`src/rtl/truth_table_sweeper_pkg.sv`:
```
// -----------------------------------------------------------------------------
// truth_table_sweeper_pkg
//   Shared definitions for the truth-table sweeper:
//     - sweep_state_e      : FSM state encoding (IDLE / RUN / DONE)
//     - SWEEP_N_IN_DEFAULT : default number of DUT inputs
//     - SWEEP_EXPECTED_DEFAULT : default expected minterm mask, x&(~y|~w|~z)
//     - sweep_cnt_width()  : width of the settle counter for a given SETTLE
// -----------------------------------------------------------------------------
package truth_table_sweeper_pkg;

  typedef enum logic [1:0] {
    IDLE = 2'd0,
    RUN  = 2'd1,
    DONE = 2'd2
  } sweep_state_e;

  localparam int SWEEP_N_IN_DEFAULT = 4;

  // Bit i is the DUT output for input vector i (x = MSB).
  localparam logic [15:0] SWEEP_EXPECTED_DEFAULT = 16'h7F00;

  // The counter must be able to hold the value SETTLE; a zero-width counter
  // is not legal, so SETTLE of 0 or 1 still gets one bit.
  function automatic int sweep_cnt_width(input int settle);
    return (settle < 2) ? 1 : $clog2(settle + 1);
  endfunction

endpackage

```
`src/rtl/truth_table_sweeper_settle_counter.sv`:
```
// -----------------------------------------------------------------------------
// truth_table_sweeper_settle_counter
//   Hold counter that keeps each vector on the DUT inputs for SETTLE idle
//   cycles before the response is sampled.
//
//   Parameters:
//     SETTLE : number of idle cycles before tick (0 = tick immediately)
//   Ports:
//     clk   in  clock, rising edge
//     rst_n in  asynchronous active-low reset
//     clr   in  return count to 0 (wins over en)
//     en    in  count up while below SETTLE
//     tick  out count == SETTLE
// -----------------------------------------------------------------------------
module truth_table_sweeper_settle_counter
  import truth_table_sweeper_pkg::*;
#(
  parameter int SETTLE = 1
) (
  input  logic clk,
  input  logic rst_n,
  input  logic clr,
  input  logic en,
  output logic tick
);

  localparam int CNT_W = sweep_cnt_width(SETTLE);
  localparam logic [CNT_W-1:0] CNT_MAX = CNT_W'(SETTLE);

  logic [CNT_W-1:0] cnt_q, cnt_d;

  assign tick = (cnt_q == CNT_MAX);

  // Saturates at SETTLE so the tick stays asserted until cleared.
  always_comb begin
    cnt_d = cnt_q;
    if (clr) begin
      cnt_d = '0;
    end else if (en && !tick) begin
      cnt_d = cnt_q + CNT_W'(1);
    end
  end

  always_ff @(posedge clk or negedge rst_n) begin
    if (!rst_n) begin
      cnt_q <= '0;
    end else begin
      cnt_q <= cnt_d;
    end
  end

endmodule

```
`src/rtl/truth_table_sweeper.sv`:
```
// -----------------------------------------------------------------------------
// truth_table_sweeper
//   Drives an N_IN-input combinational DUT through all 2^N_IN input vectors
//   in ascending order (x on the MSB), holds each vector SETTLE+1 cycles,
//   captures the DUT response into a truth table and compares it against the
//   EXPECTED minterm mask.
//
//   Optional build macro:
//     SWEEP_STOP_ON_ERR_EN : when defined, the first mismatching sample ends
//                            the sweep; unvisited table bits stay 0.
//
//   Parameters:
//     N_IN     : number of DUT inputs
//     SETTLE   : idle cycles between driving a vector and sampling it
//     EXPECTED : expected truth table, bit i = output for vector i
//   Ports:
//     clk           in   clock, rising edge
//     rst_n         in   asynchronous active-low reset
//     start         in   request a sweep (only looked at in IDLE)
//     resp_in       in   DUT output
//     vec_out       out  DUT input vector, bit N_IN-1 = x
//     busy          out  sweep in progress
//     done          out  one-cycle pulse at sweep end
//     table_out     out  captured truth table
//     mismatch      out  sticky: some sample differed from EXPECTED
//     err_count     out  number of mismatching vectors
//     first_err_idx out  vector index of the first mismatch, 0 if none
// -----------------------------------------------------------------------------
module truth_table_sweeper
  import truth_table_sweeper_pkg::*;
#(
  parameter int                      N_IN     = SWEEP_N_IN_DEFAULT,
  parameter int                      SETTLE   = 1,
  parameter logic [(2**N_IN)-1:0]    EXPECTED = SWEEP_EXPECTED_DEFAULT
) (
  input  logic                   clk,
  input  logic                   rst_n,
  input  logic                   start,
  input  logic                   resp_in,
  output logic [N_IN-1:0]        vec_out,
  output logic                   busy,
  output logic                   done,
  output logic [(2**N_IN)-1:0]   table_out,
  output logic                   mismatch,
  output logic [N_IN:0]          err_count,
  output logic [N_IN-1:0]        first_err_idx
);

  localparam int NVEC  = 2**N_IN;
  localparam int ERR_W = N_IN + 1;
  localparam logic [N_IN-1:0] LAST_VEC = {N_IN{1'b1}};

  sweep_state_e      state_q, state_d;
  logic [N_IN-1:0]   vec_q, vec_d;
  logic              busy_q, busy_d;
  logic              done_q, done_d;
  logic [NVEC-1:0]   table_q, table_d;
  logic              mism_q, mism_d;
  logic [ERR_W-1:0]  errc_q, errc_d;
  logic [N_IN-1:0]   ferr_q, ferr_d;

  logic              cnt_clr;
  logic              cnt_en;
  logic              tick;
  logic              bit_err;
  logic              end_sweep;

  truth_table_sweeper_settle_counter #(
    .SETTLE (SETTLE)
  ) u_settle (
    .clk   (clk),
    .rst_n (rst_n),
    .clr   (cnt_clr),
    .en    (cnt_en),
    .tick  (tick)
  );

  always_comb begin
    state_d   = state_q;
    vec_d     = vec_q;
    busy_d    = busy_q;
    done_d    = 1'b0;
    table_d   = table_q;
    mism_d    = mism_q;
    errc_d    = errc_q;
    ferr_d    = ferr_q;
    cnt_clr   = 1'b0;
    cnt_en    = 1'b0;
    bit_err   = 1'b0;
    end_sweep = 1'b0;

    unique case (state_q)
      IDLE: begin
        if (start) begin
          table_d = '0;
          mism_d  = 1'b0;
          errc_d  = '0;
          ferr_d  = '0;
          vec_d   = '0;
          busy_d  = 1'b1;
          cnt_clr = 1'b1;
          state_d = RUN;
        end
      end

      RUN: begin
        cnt_en = 1'b1;
        if (tick) begin
          // An X/Z response is stored as-is and does not count as an error.
          table_d[vec_q] = resp_in;
          bit_err        = (resp_in != EXPECTED[vec_q]);
          if (bit_err) begin
            errc_d = errc_q + ERR_W'(1);
            mism_d = 1'b1;
            if (!mism_q) begin
              ferr_d = vec_q;
            end
          end
`ifdef SWEEP_STOP_ON_ERR_EN
          end_sweep = (vec_q == LAST_VEC) || bit_err;
`else
          end_sweep = (vec_q == LAST_VEC);
`endif
          if (end_sweep) begin
            // vec_out keeps the last vector applied.
            busy_d  = 1'b0;
            state_d = DONE;
          end else begin
            vec_d   = vec_q + N_IN'(1);
            cnt_clr = 1'b1;
          end
        end
      end

      DONE: begin
        // done is registered, so the pulse appears as the FSM re-enters IDLE;
        // start is not looked at here.
        done_d  = 1'b1;
        state_d = IDLE;
      end

      default: begin
        state_d = IDLE;
      end
    endcase
  end

  always_ff @(posedge clk or negedge rst_n) begin
    if (!rst_n) begin
      state_q <= IDLE;
      vec_q   <= '0;
      busy_q  <= 1'b0;
      done_q  <= 1'b0;
      table_q <= '0;
      mism_q  <= 1'b0;
      errc_q  <= '0;
      ferr_q  <= '0;
    end else begin
      state_q <= state_d;
      vec_q   <= vec_d;
      busy_q  <= busy_d;
      done_q  <= done_d;
      table_q <= table_d;
      mism_q  <= mism_d;
      errc_q  <= errc_d;
      ferr_q  <= ferr_d;
    end
  end

  assign vec_out       = vec_q;
  assign busy          = busy_q;
  assign done          = done_q;
  assign table_out     = table_q;
  assign mismatch      = mism_q;
  assign err_count     = errc_q;
  assign first_err_idx = ferr_q;

endmodule

```
`config.mk`:
```
export PLATFORM = ihp-sg13g2
export DESIGN_NAME = truth_table_sweeper
export DESIGN_NICKNAME = d
export VERILOG_FILES = /design/src/rtl/truth_table_sweeper_pkg.sv /design/src/rtl/truth_table_sweeper_settle_counter.sv /design/src/rtl/truth_table_sweeper.sv
export SDC_FILE = /design/constraint.sdc
export NUM_CORES = 1
export LEC_CHECK = 0
export BUFFER_PORTS_ARGS = -buffer_cell sg13g2_buf_1
export CAP_MARGIN = 15
export CORE_UTILIZATION = 50
export CTS_CLUSTER_DIAMETER = 80
export CTS_CLUSTER_SIZE = 8
export DETAILED_ROUTE_END_ITERATION = 12
export GPL_ROUTABILITY_DRIVEN = 0
export MAX_ROUTING_LAYER = Metal4
export PLACE_DENSITY = 0.71
export SLEW_MARGIN = 20
export SYNTH_ARGS = -nofsm -noshare
export SYNTH_HDL_FRONTEND = slang
export SYNTH_SLANG_ARGS = --single-unit
```
`constraint.sdc`:
```
create_clock -name clk -period 2.3 [get_ports clk]
set_clock_uncertainty 0.05 [all_clocks]
set_input_delay 0.575 -clock clk [delete_from_list [all_inputs] [get_ports clk]]
set_output_delay 0.575 -clock clk [all_outputs]
set_load 0.01 [all_outputs]
```
==> flow_metrics.py, run 1 <==
metrics = {
    "clock_network": {
        "cts.sinks": 35,
        "cts_max_path_buffers": 2,
        "htree_levels": 3,
        "post_cts.repair.setup_buffers": 0,
        "clk_latency_ps": 220,
        "postCtsHoldBufs": 0,
        "root_buffer": "buf_4",
        "numCtsBuffers": 9,
        "cts.repair.resized": 0,
        "cts_tree": "done",
        "path_clk_slew_ps": 40,
    },
    "worst_setup_path": {
        "crit_arrival_ps": 1700,
        "max_stage_delay_ps": 370,
        "rrSetupSlack_ps": 800,
        "critical_path_buf_inv_count": 4,
        "reg2reg_from": "vec_out[2]",
        "cp_max_fo": 8,
        "path_delay_family": "buffers and inverters",
        "rr_endpoint": "err_count[4]",
        "r2r_cells": 6,
        "endpoint_kind": "flop",
        "worst-setup-path-type": "input pin to flop",
        "path_common_cell": "buf_1",
        "critPathSlowestCell": "a221oi_1",
        "start_kind": "input pin",
        "crit_required_ps": 2350,
        "path_cells": "buf_1 -> buf_1 -> and2_1 -> a221oi_1 -> buf_1 -> buf_1 -> o21ai_1 -> nand3_1",
    },
    "timing": {
        "drv_slew": 0,
        "rsz0062_at_grt": "no",
        "slew-limit-headroom_pct": 83.4,
        "period_share_pct": 71.6,
        "final.setup.tns_ps": 0,
        "finalSetupViolCount": 0,
        "fanout_violations": 0,
        "finalCriticalPeriod_ps": 1650,
        "max_slew.worst_pin.slew_ps": 415,
        "max_freq_ghz": 0.607,
        "hold_violations": 0,
    },
    "worst_hold_path": {
        "min_to": "done",
        "hold_path.class": "flop to flop",
        "hold_depth": 1,
        "min_from": "state_q[0]",
    },
    "power_and_ir_drop": {
        "power.leakage_nw": 188,
        "total_power_mw": 2.43,
        "peakVddDrop_uv": 6040,
        "power_density_nw_per_um2": 659,
    },
    "detailed_routing": {
        "routed_wl_mm": 6.22,
        "wl_metal2_mm": 3.37,
        "vias": 1645,
        "via_per_inst": 6.38,
        "dr.pass1.iters": 4,
        "drt.antenna.violating_nets": 0,
        "route.detailed.drc": 0,
        "dr.max_layer_used": "Metal4",
        "wl_metal3_mm": 2.55,
        "drt_iter0_markers": 108,
        "wl_per_cell_um": 24.1,
        "routed-wl-metal4_um": 294,
    },
    "placement": {
        "placedCellCount": 244,
        "place_area_um2": 3530,
        "port_buffers": 35,
        "hpwl_mm": 4.81,
    },
    "floorplan": {
        "core_area_um2": 6440,
        "die_x_um": 117,
        "ios": 36,
        "num_rows": 21,
        "nWellTaps": 0,
        "die_area_um2": 13600,
        "dieHeight_um": 117,
        "initial_core_util_pct": 52.0,
    },
    "synth": {
        "syn-instance-count": 203,
        "synth_cell_types": 28,
        "synth-seq-area-share_pct": 51.2,
        "syn_area_um2": 3350,
        "synth_warnings": 1,
        "syn-num-nets": 207,
        "synth.area.top_cells": "dfrbpq_1 51%, o21ai_1 13%, a21oi_1 6.2%",
        "yosys.area.top_type": "dfrbpq_1",
        "synth_seq_cells": 35,
        "synth_top_area_share_pct": 51.2,
        "synth.avg_cell_area_um2": 16.5,
    },
    "final_layout": {
        "design_area_um2": 3690,
        "instances_no_fill": 258,
        "regArea_um2": 1710,
        "synthToLayoutAreaGrowth_pct": 10.2,
        "multiInputGateArea_um2": 1360,
        "fin_util_pct": 57.3,
        "drive_gt1_share_pct": 7.75,
        "diodes": 0,
        "final_nets": 259,
        "fillers": 359,
    },
    "grt": {
        "grt_max_degree": 9,
        "grtUsageTotal_pct": 9.29,
        "antenna_found_initial": 0,
        "grt_pass1_wl_mm": 10.0,
        "overflow": 0,
        "grt_pass1_vias": 1570,
    },
    "status": {
        "status": "completed",
    },
    "job": {
        "drv_cap": 0,
    },
}
cell usage after synthesis:
cell type,count
o21ai_1,48
dfrbpq_1,35
a21oi_1,23
inv_1,12
nand2_1,10
nand3_1,9
nor2_1,9
and2_1,8
nor2b_1,7
buf_8,6
nand3b_1,5
buf_1,4
a22oi_1,3
nand4_1,3
nor3_1,3
or4_2,3
a221oi_1,2
buf_4,2
or2_2,2
a21oi_2,1
buf_2,1
mux2_1,1
nand2_2,1
nand2b_1,1
nand2b_2,1
nor2_2,1
nor4_1,1
or3_2,1
stage by stage:
stage               setup slack (ps)  hold slack (ps)
finish                           653              233
global route                     537              254
CTS                              677              233
detailed placement               449              219
global placement                 481              211
floorplan                       1010              220
layer usage:
metal / global-route usage [%] / vias up
Metal2: 18.7 / 738
Metal4: 0 / 0
Metal5: - / -
Metal3: 9.22 / 52
Metal1: - / 855
worst max path at each step:
stage,startpoint,to,slack [ps],depth (start not counted)
final,resp_in,err_count[4],650,8
after global routing,resp_in,err_count[4],540,8
after CTS,resp_in,err_count[4],680,8
after detailed placement,resp_in,err_count[4],450,8
after global placement,resp_in,err_count[3],480,8
after floorplan,resp_in,err_count[0],1010,6
cell families after synthesis:
group,Yosys count,synth area share (%)
and+or+nand+nor,65,18.5
buffers and inverters,25,8.18
DFF,35,51.2
muxes,1,0.542
AOI/OAI and AO/OA,77,21.5
layout by cell type (no fill, tap or decap), types with 2 or more instances in the layout:
master | Yosys | layout
buf_1 | 4 | 53
o21ai_1 | 48 | 48
dfrbpq_1 | 35 | 35
a21oi_1 | 23 | 23
inv_1 | 12 | 17
nand2_1 | 10 | 10
nor2_1 | 9 | 9
nand3_1 | 9 | 9
buf_4 | 2 | 9
and2_1 | 8 | 8
nor2b_1 | 7 | 7
nand3b_1 | 5 | 5
nor3_1 | 3 | 3
nand4_1 | 3 | 3
or4_2 | 3 | 3
a22oi_1 | 3 | 3
a221oi_1 | 2 | 2
or2_2 | 2 | 2
registers in the layout (all words and copies together) (netlist names):
signal         count
mismatch           1
done               1
busy               1
u_settle.tick      1
vec_out            4
state_q            2
first_err_idx      4
table_out         16
err_count          5
power breakdown:
| group | total (mW) | internal (mW) | switching (mW) |
|---|---|---|---|
| Sequential | 1.29 | 1.17 | 0.120 |
| Clock | 0.289 | 0.150 | 0.139 |
| Combinational | 0.857 | 0.303 | 0.554 |
cell type report:
cell class              count  area share, %
flip-flops and latches     35           46.5
clock buffers               9           3.54
multi-input cells         143           36.8
repair buffers             54           10.7
inverters                  12           1.77
clock inverters             5          0.737
(Power assumes the default switching activity.)
==> run 2: changes to the inputs <==
Settings changed: ABC_AREA from default to 1, PLACE_DENSITY 0.71 to 0.74.
Clock period 2.3 ns to 1.5 ns, I/O delays scaled along.
==> run 2 against run 1 <==
Against the previous run:
- combinational power is 11% higher
- count of clock-buffer cells in the layout unchanged
- first-iteration DRC count fell by 27%
- flip-flop and latch count unchanged
- final cell count increased by 8.1%
- setup slack worse by 420 ps
- sequential share of layout area down 0.18 points
- total power increased by 24%
- clock power rose by 57%
- register-to-register slack got worse by 570 ps
- non-clock buffer count down 2
- critical endpoint is now err_count[2]
==> flow_metrics.py, run 2 <==
metrics = {
    "status": {
        "status": "completed",
    },
    "grt": {
        "grt_pass1_wl_mm": 9.52,
        "grt_pass1_vias": 1610,
        "overflow": 0,
        "grt_max_degree": 9,
        "antenna_found_initial": 0,
        "grtUsageTotal_pct": 8.67,
    },
    "clock_network": {
        "cts.sinks": 35,
        "postCtsHoldBufs": 0,
        "cts_max_path_buffers": 2,
        "path_clk_slew_ps": 40,
        "clk_latency_ps": 220,
        "cts.repair.resized": 0,
        "root_buffer": "buf_4",
        "numCtsBuffers": 9,
        "post_cts.repair.setup_buffers": 0,
        "htree_levels": 3,
        "cts_tree": "done",
    },
    "synth": {
        "synth_comb_area_leader": "simple AND/OR/NAND/NOR gates",
        "synth_seq_cells": 35,
        "syn-instance-count": 220,
        "synth_xor_area_share_pct": 0.445,
        "synth-seq-area-share_pct": 52.5,
        "synth.avg_cell_area_um2": 14.8,
        "synth_warnings": 1,
        "synth_flop_cell": "dfrbpq_1",
        "synthMuxAreaShare_pct": 0,
        "syn_area_um2": 3260,
        "synth_common_cells": "46 x nand2_1, 38 x o21ai_1, 35 x dfrbpq_1",
        "syn-num-nets": 224,
        "synth_top_area_share_pct": 52.5,
        "synth_cell_types": 23,
        "synth.area.top_cells": "dfrbpq_1 53%, o21ai_1 11%, nand2_1 10%",
        "synth_compound_area_share_pct": 12.8,
        "yosys.area_share.simple_pct": 25.1,
        "synth.most_common_cell": "nand2_1",
        "yosys.area.top_type": "dfrbpq_1",
    },
    "floorplan": {
        "die_area_um2": 13400,
        "core_area_um2": 6360,
        "die_x_um": 116,
        "nWellTaps": 0,
        "ios": 36,
        "dieHeight_um": 116,
        "initial_core_util_pct": 51.3,
        "num_rows": 21,
    },
    "power_and_ir_drop": {
        "power.leakage_nw": 175,
        "power_density_nw_per_um2": 817,
        "peakVddDrop_uv": 11900,
    },
    "detailed_routing": {
        "vias": 1511,
        "route.detailed.drc": 0,
        "via_per_inst": 5.42,
        "wl_per_cell_um": 20.1,
        "drt_iter0_markers": 79,
        "drt.antenna.violating_nets": 0,
        "routed_wl_mm": 5.62,
        "dr.pass1.iters": 5,
    },
    "placement": {
        "port_buffers": 35,
        "hpwl_mm": 4.40,
        "placedCellCount": 265,
    },
    "job": {
        "drv_cap": 0,
    },
    "final_layout": {
        "instances_no_fill": 279,
        "synthToLayoutAreaGrowth_pct": 13.5,
        "mostFrequentLayoutCells": "48 x buf_1, 46 x nand2_1, 38 x o21ai_1",
        "final_common_cell": "buf_1",
        "diodes": 0,
        "largest_reg_flops": 16,
        "drive_gt1_share_pct": 8.96,
        "final_nets": 280,
        "fillers": 384,
    },
    "timing": {
        "period_share_pct": 84.7,
        "max_freq_ghz": 0.787,
        "finalSetupViolCount": 0,
        "hold_violations": 0,
        "fanout_violations": 0,
        "rsz0062_at_grt": "no",
        "slew-limit-headroom_pct": 90.8,
        "max_slew.worst_pin.slew_ps": 230,
        "finalCriticalPeriod_ps": 1270,
        "drv_slew": 0,
        "final.setup.tns_ps": 0,
    },
    "worst_setup_path": {
        "start_kind": "flop",
        "endpoint_kind": "flop",
        "crit_arrival_ps": 1320,
        "worst-setup-path-type": "flop to flop",
        "cp_max_fo": 8,
        "crit_required_ps": 1550,
    },
    "worst_hold_path": {
        "hold_path.class": "flop to flop",
    },
}
-- run 2: changes by cell type after synthesis, moves of 5 or more --
cell	delta
nand2_1	+36
nor2_1	+19
a21oi_1	-18
inv_1	+15
o21ai_1	-10
and2_1	-8
nand2b_1	+6
nand3b_1	-5
nor2b_1	-5
-- run 2: final timing paths --
path,from,to,slack (ps),cells after the start
worst max-delay path,state_q[0],err_count[2],230,9
worst min-delay path,table_out[5],table_out[5],240,2
worst max register to register,state_q[0],err_count[2],230,9
worst min register to register,table_out[5],table_out[5],240,2
max in group asynchronous,rst_n,table_out[3],670,3
min in group asynchronous,rst_n,table_out[10],400,1
-- run 2: power by group --
group / switching [mW] / internal [mW]
sequential: 0.103 / 1.52
combinational: 0.608 / 0.341
clock: 0.225 / 0.230
total: 0.936 / 2.09
-- run 2: layer usage --
layer | routed length [µm] | GRT usage (%)
Metal4 | 149 | 0
Metal2 | 2960 | 15.7
Metal5 | 0 | -
Metal3 | 2510 | 9.92
-- run 2: worst max-delay path, stage by stage, from the launching register on --
cell	delay [ps]
dfrbpq_1	250
inv_8	40
nor2_2	160
nand2b_1	90
a21oi_1	90
nor2_2	80
nand2_2	60
buf_1	170
nand2_1	80
o21ai_1	50
-- run 2: stage by stage --
| step | worst slack (ps) | hold slack (ps) | power (mW) | area [µm²] | utilization (%) |
|---|---|---|---|---|---|
| 6_report | 229 | 235 | 3.03 | 3710 | 58.2 |
| 5_1_grt | 64.7 | 258 | 3.22 | 3710 | 58.2 |
| 4_1_cts | 221 | 240 | 3.05 | 3710 | 58.2 |
| 3_5_place_dp | 168 | 228 | 2.60 | 3550 | 55.7 |
| 3_3_place_gp | 199 | 224 | 2.58 | 3550 | 55.7 |
| 2_1_floorplan | 451 | 242 | 2.37 | 3260 | - |
-- run 2: area by class of cell --
| class | instances | area, µm² | share of cell area [%] |
|---|---|---|---|
| multi-input combinational | 148 | 1250 | 33.7 |
| clock buffer | 9 | 131 | 3.53 |
| inverter | 30 | 183 | 4.95 |
| sequential | 35 | 1710 | 46.3 |
| timing repair buffer | 52 | 399 | 10.8 |
| clock inverter | 5 | 27.2 | 0.735 |
-- run 2: cells by family (layout without fill, tap and decap cells) --
| kind of cell | count (synthesis) | after routing |
|---|---|---|
| compound gates | 45 | 45 |
| xor+xnor | 1 | 1 |
| buf+inv | 37 | 96 |
| flops | 35 | 35 |
| simple gates | 102 | 102 |
==> run 3: changes to the inputs <==
Settings changed: PLACE_DENSITY 0.74 to 0.71.
Clock period 1.5 ns to 1.2 ns, I/O delays scaled along.
==> run 3 against run 2 <==
Against the previous run:
- global-route usage up 0.052 points
- final cell count up 5.7%
- sequential share of layout area down 2.3 points
- non-clock buffer count up 16
- critical path type unchanged
- critical endpoint is now vec_out[3]
==> flow_metrics.py, run 3 (synthesis results as in run 2) <==
metrics = {
    "grt": {
        "grt_pass1_wl_mm": 9.47,
        "grtUsagemetal4_pct": 0,
        "grtUsageTotal_pct": 8.73,
        "grt_pass1_vias": 1614,
        "overflow": 0,
        "antenna_found_initial": 0,
        "grt_max_degree": 9,
        "gr-usage-metal2_pct": 16.7,
        "grt_use_metal3_pct": 9.30,
        "grt_busiest_layer": "Metal2",
    },
    "timing": {
        "max_freq_ghz": 0.886,
        "hold_violations": 0,
        "max_slew.worst_pin.slew_ps": 209,
        "drv_slew": 0,
        "period_share_pct": 94.1,
        "final.setup.tns_ps": 0,
        "finalCriticalPeriod_ps": 1130,
        "fanout_violations": 0,
        "worst_slack_ps": 71.1,
        "rsz0062_at_grt": "yes",
        "slew-limit-headroom_pct": 91.7,
        "finalSetupViolCount": 0,
        "timing.hold.ws_ps": 237,
    },
    "final_layout": {
        "drive_gt1_share_pct": 10.8,
        "mostFrequentLayoutCells": "58 x buf_1, 46 x nand2_1, 38 x o21ai_1",
        "diodes": 0,
        "fillers": 361,
        "fin_util_pct": 61.3,
        "instances_no_fill": 295,
        "largest_reg_flops": 16,
        "design_area_um2": 3900,
        "synthToLayoutAreaGrowth_pct": 19.6,
        "final_common_cell": "buf_1",
        "final_nets": 296,
    },
    "floorplan": {
        "die_area_um2": 13400,
        "ios": 36,
        "initial_core_util_pct": 51.3,
        "die_x_um": 116,
        "nWellTaps": 0,
        "num_rows": 21,
        "core_area_um2": 6360,
        "dieHeight_um": 116,
    },
    "placement": {
        "placedCellCount": 274,
        "post-place-ws_ps": -1.49,
        "place_area_um2": 3690,
        "hpwl_mm": 4.55,
        "port_buffers": 35,
    },
    "power_and_ir_drop": {
        "power_density_nw_per_um2": 1010,
        "power.leakage_nw": 167,
        "p_int_mw": 2.74,
        "pwr-share-seq_pct": 51.6,
        "total_power_mw": 3.93,
        "power.switching_mw": 1.20,
        "combPwrFrac_pct": 34.0,
        "sw_frac_of_total_pct": 30.5,
        "power_frac_clock_pct": 14.4,
        "peakVddDrop_uv": 10100,
    },
    "worst_hold_path": {
        "hold_path.class": "flop to flop",
    },
    "clock_network": {
        "clk_latency_ps": 220,
        "numCtsBuffers": 9,
        "path_clk_slew_ps": 40,
        "cts.sinks": 35,
        "postCtsHoldBufs": 0,
        "root_buffer": "buf_4",
        "cts_max_path_buffers": 2,
        "htree_levels": 3,
        "cts_tree": "done",
    },
    "detailed_routing": {
        "routed_wl_mm": 5.82,
        "route.detailed.drc": 0,
        "drt_iter0_markers": 79,
        "wl_per_cell_um": 19.7,
        "vias": 1575,
        "drt.antenna.violating_nets": 0,
        "dr.pass1.iters": 4,
        "via_per_inst": 5.34,
    },
    "worst_setup_path": {
        "endpoint_kind": "flop",
        "crit_arrival_ps": 1180,
        "start_kind": "flop",
        "crit_required_ps": 1250,
        "worst-setup-path-type": "flop to flop",
        "cp_max_fo": 7,
    },
    "status": {
        "status": "completed",
    },
    "job": {
        "drv_cap": 0,
    },
}
-- run 3: timing repair --
item	in CTS	in global routing
endpoints found under the setup margin	1	13
pin swaps	0	12
resized for setup	1	2
endpoints found under the hold margin	0	0
setup buffers	0	7
-- run 3: path summary, 6_finish.rpt --
| kind | start | endpoint | slack (ps) | cells past startpoint |
|---|---|---|---|---|
| min in group asynchronous | rst_n | table_out[6] | 370 | 1 |
| worst min register to register | table_out[0] | table_out[0] | 240 | 2 |
| worst max-delay path | state_q[0] | vec_out[3] | 70 | 9 |
| max in group asynchronous | rst_n | table_out[14] | 460 | 2 |
| worst min-delay path | table_out[0] | table_out[0] | 240 | 2 |
| worst max register to register | state_q[0] | vec_out[3] | 70 | 9 |
-- run 3: routing by layer --
metal / share of wire (%) / wire [µm] / up-vias
Metal4: 2.4 / 141 / 0
Metal5: 0 / 0 / -
Metal1: - / - / 871
Metal2: 56 / 3240 / 683
Metal3: 42 / 2440 / 21
-- run 3: power by group through the flow --
stage | clock (mW) | sequential [mW] | combinational [mW]
floorplan | 0 | 2.06 | 0.903
global placement | 0 | 2.04 | 1.27
detailed placement | 0 | 2.05 | 1.29
CTS | 0.586 | 2.03 | 1.30
global route | 0.633 | 2.05 | 1.50
finish | 0.566 | 2.03 | 1.34
-- run 3: cell type report --
| class | count | area, µm² | area share, % |
|---|---|---|---|
| sequential | 35 | 1720 | 44.0 |
| clock inverter | 5 | 27.2 | 0.697 |
| inverter | 30 | 183 | 4.70 |
| multi-input combinational | 148 | 1250 | 32.0 |
| timing repair buffer | 68 | 595 | 15.2 |
| clock buffer | 9 | 131 | 3.35 |
-- run 3: worst max-delay path, stage by stage (launching register included) --
cell and delay, ps:
dfrbpq_2 220, inv_8 30, nor2_2 120, buf_2 130, inv_4 50, nor2_1 100, a21oi_2 120, inv_2 60
nand2b_1 60, a21oi_1 70
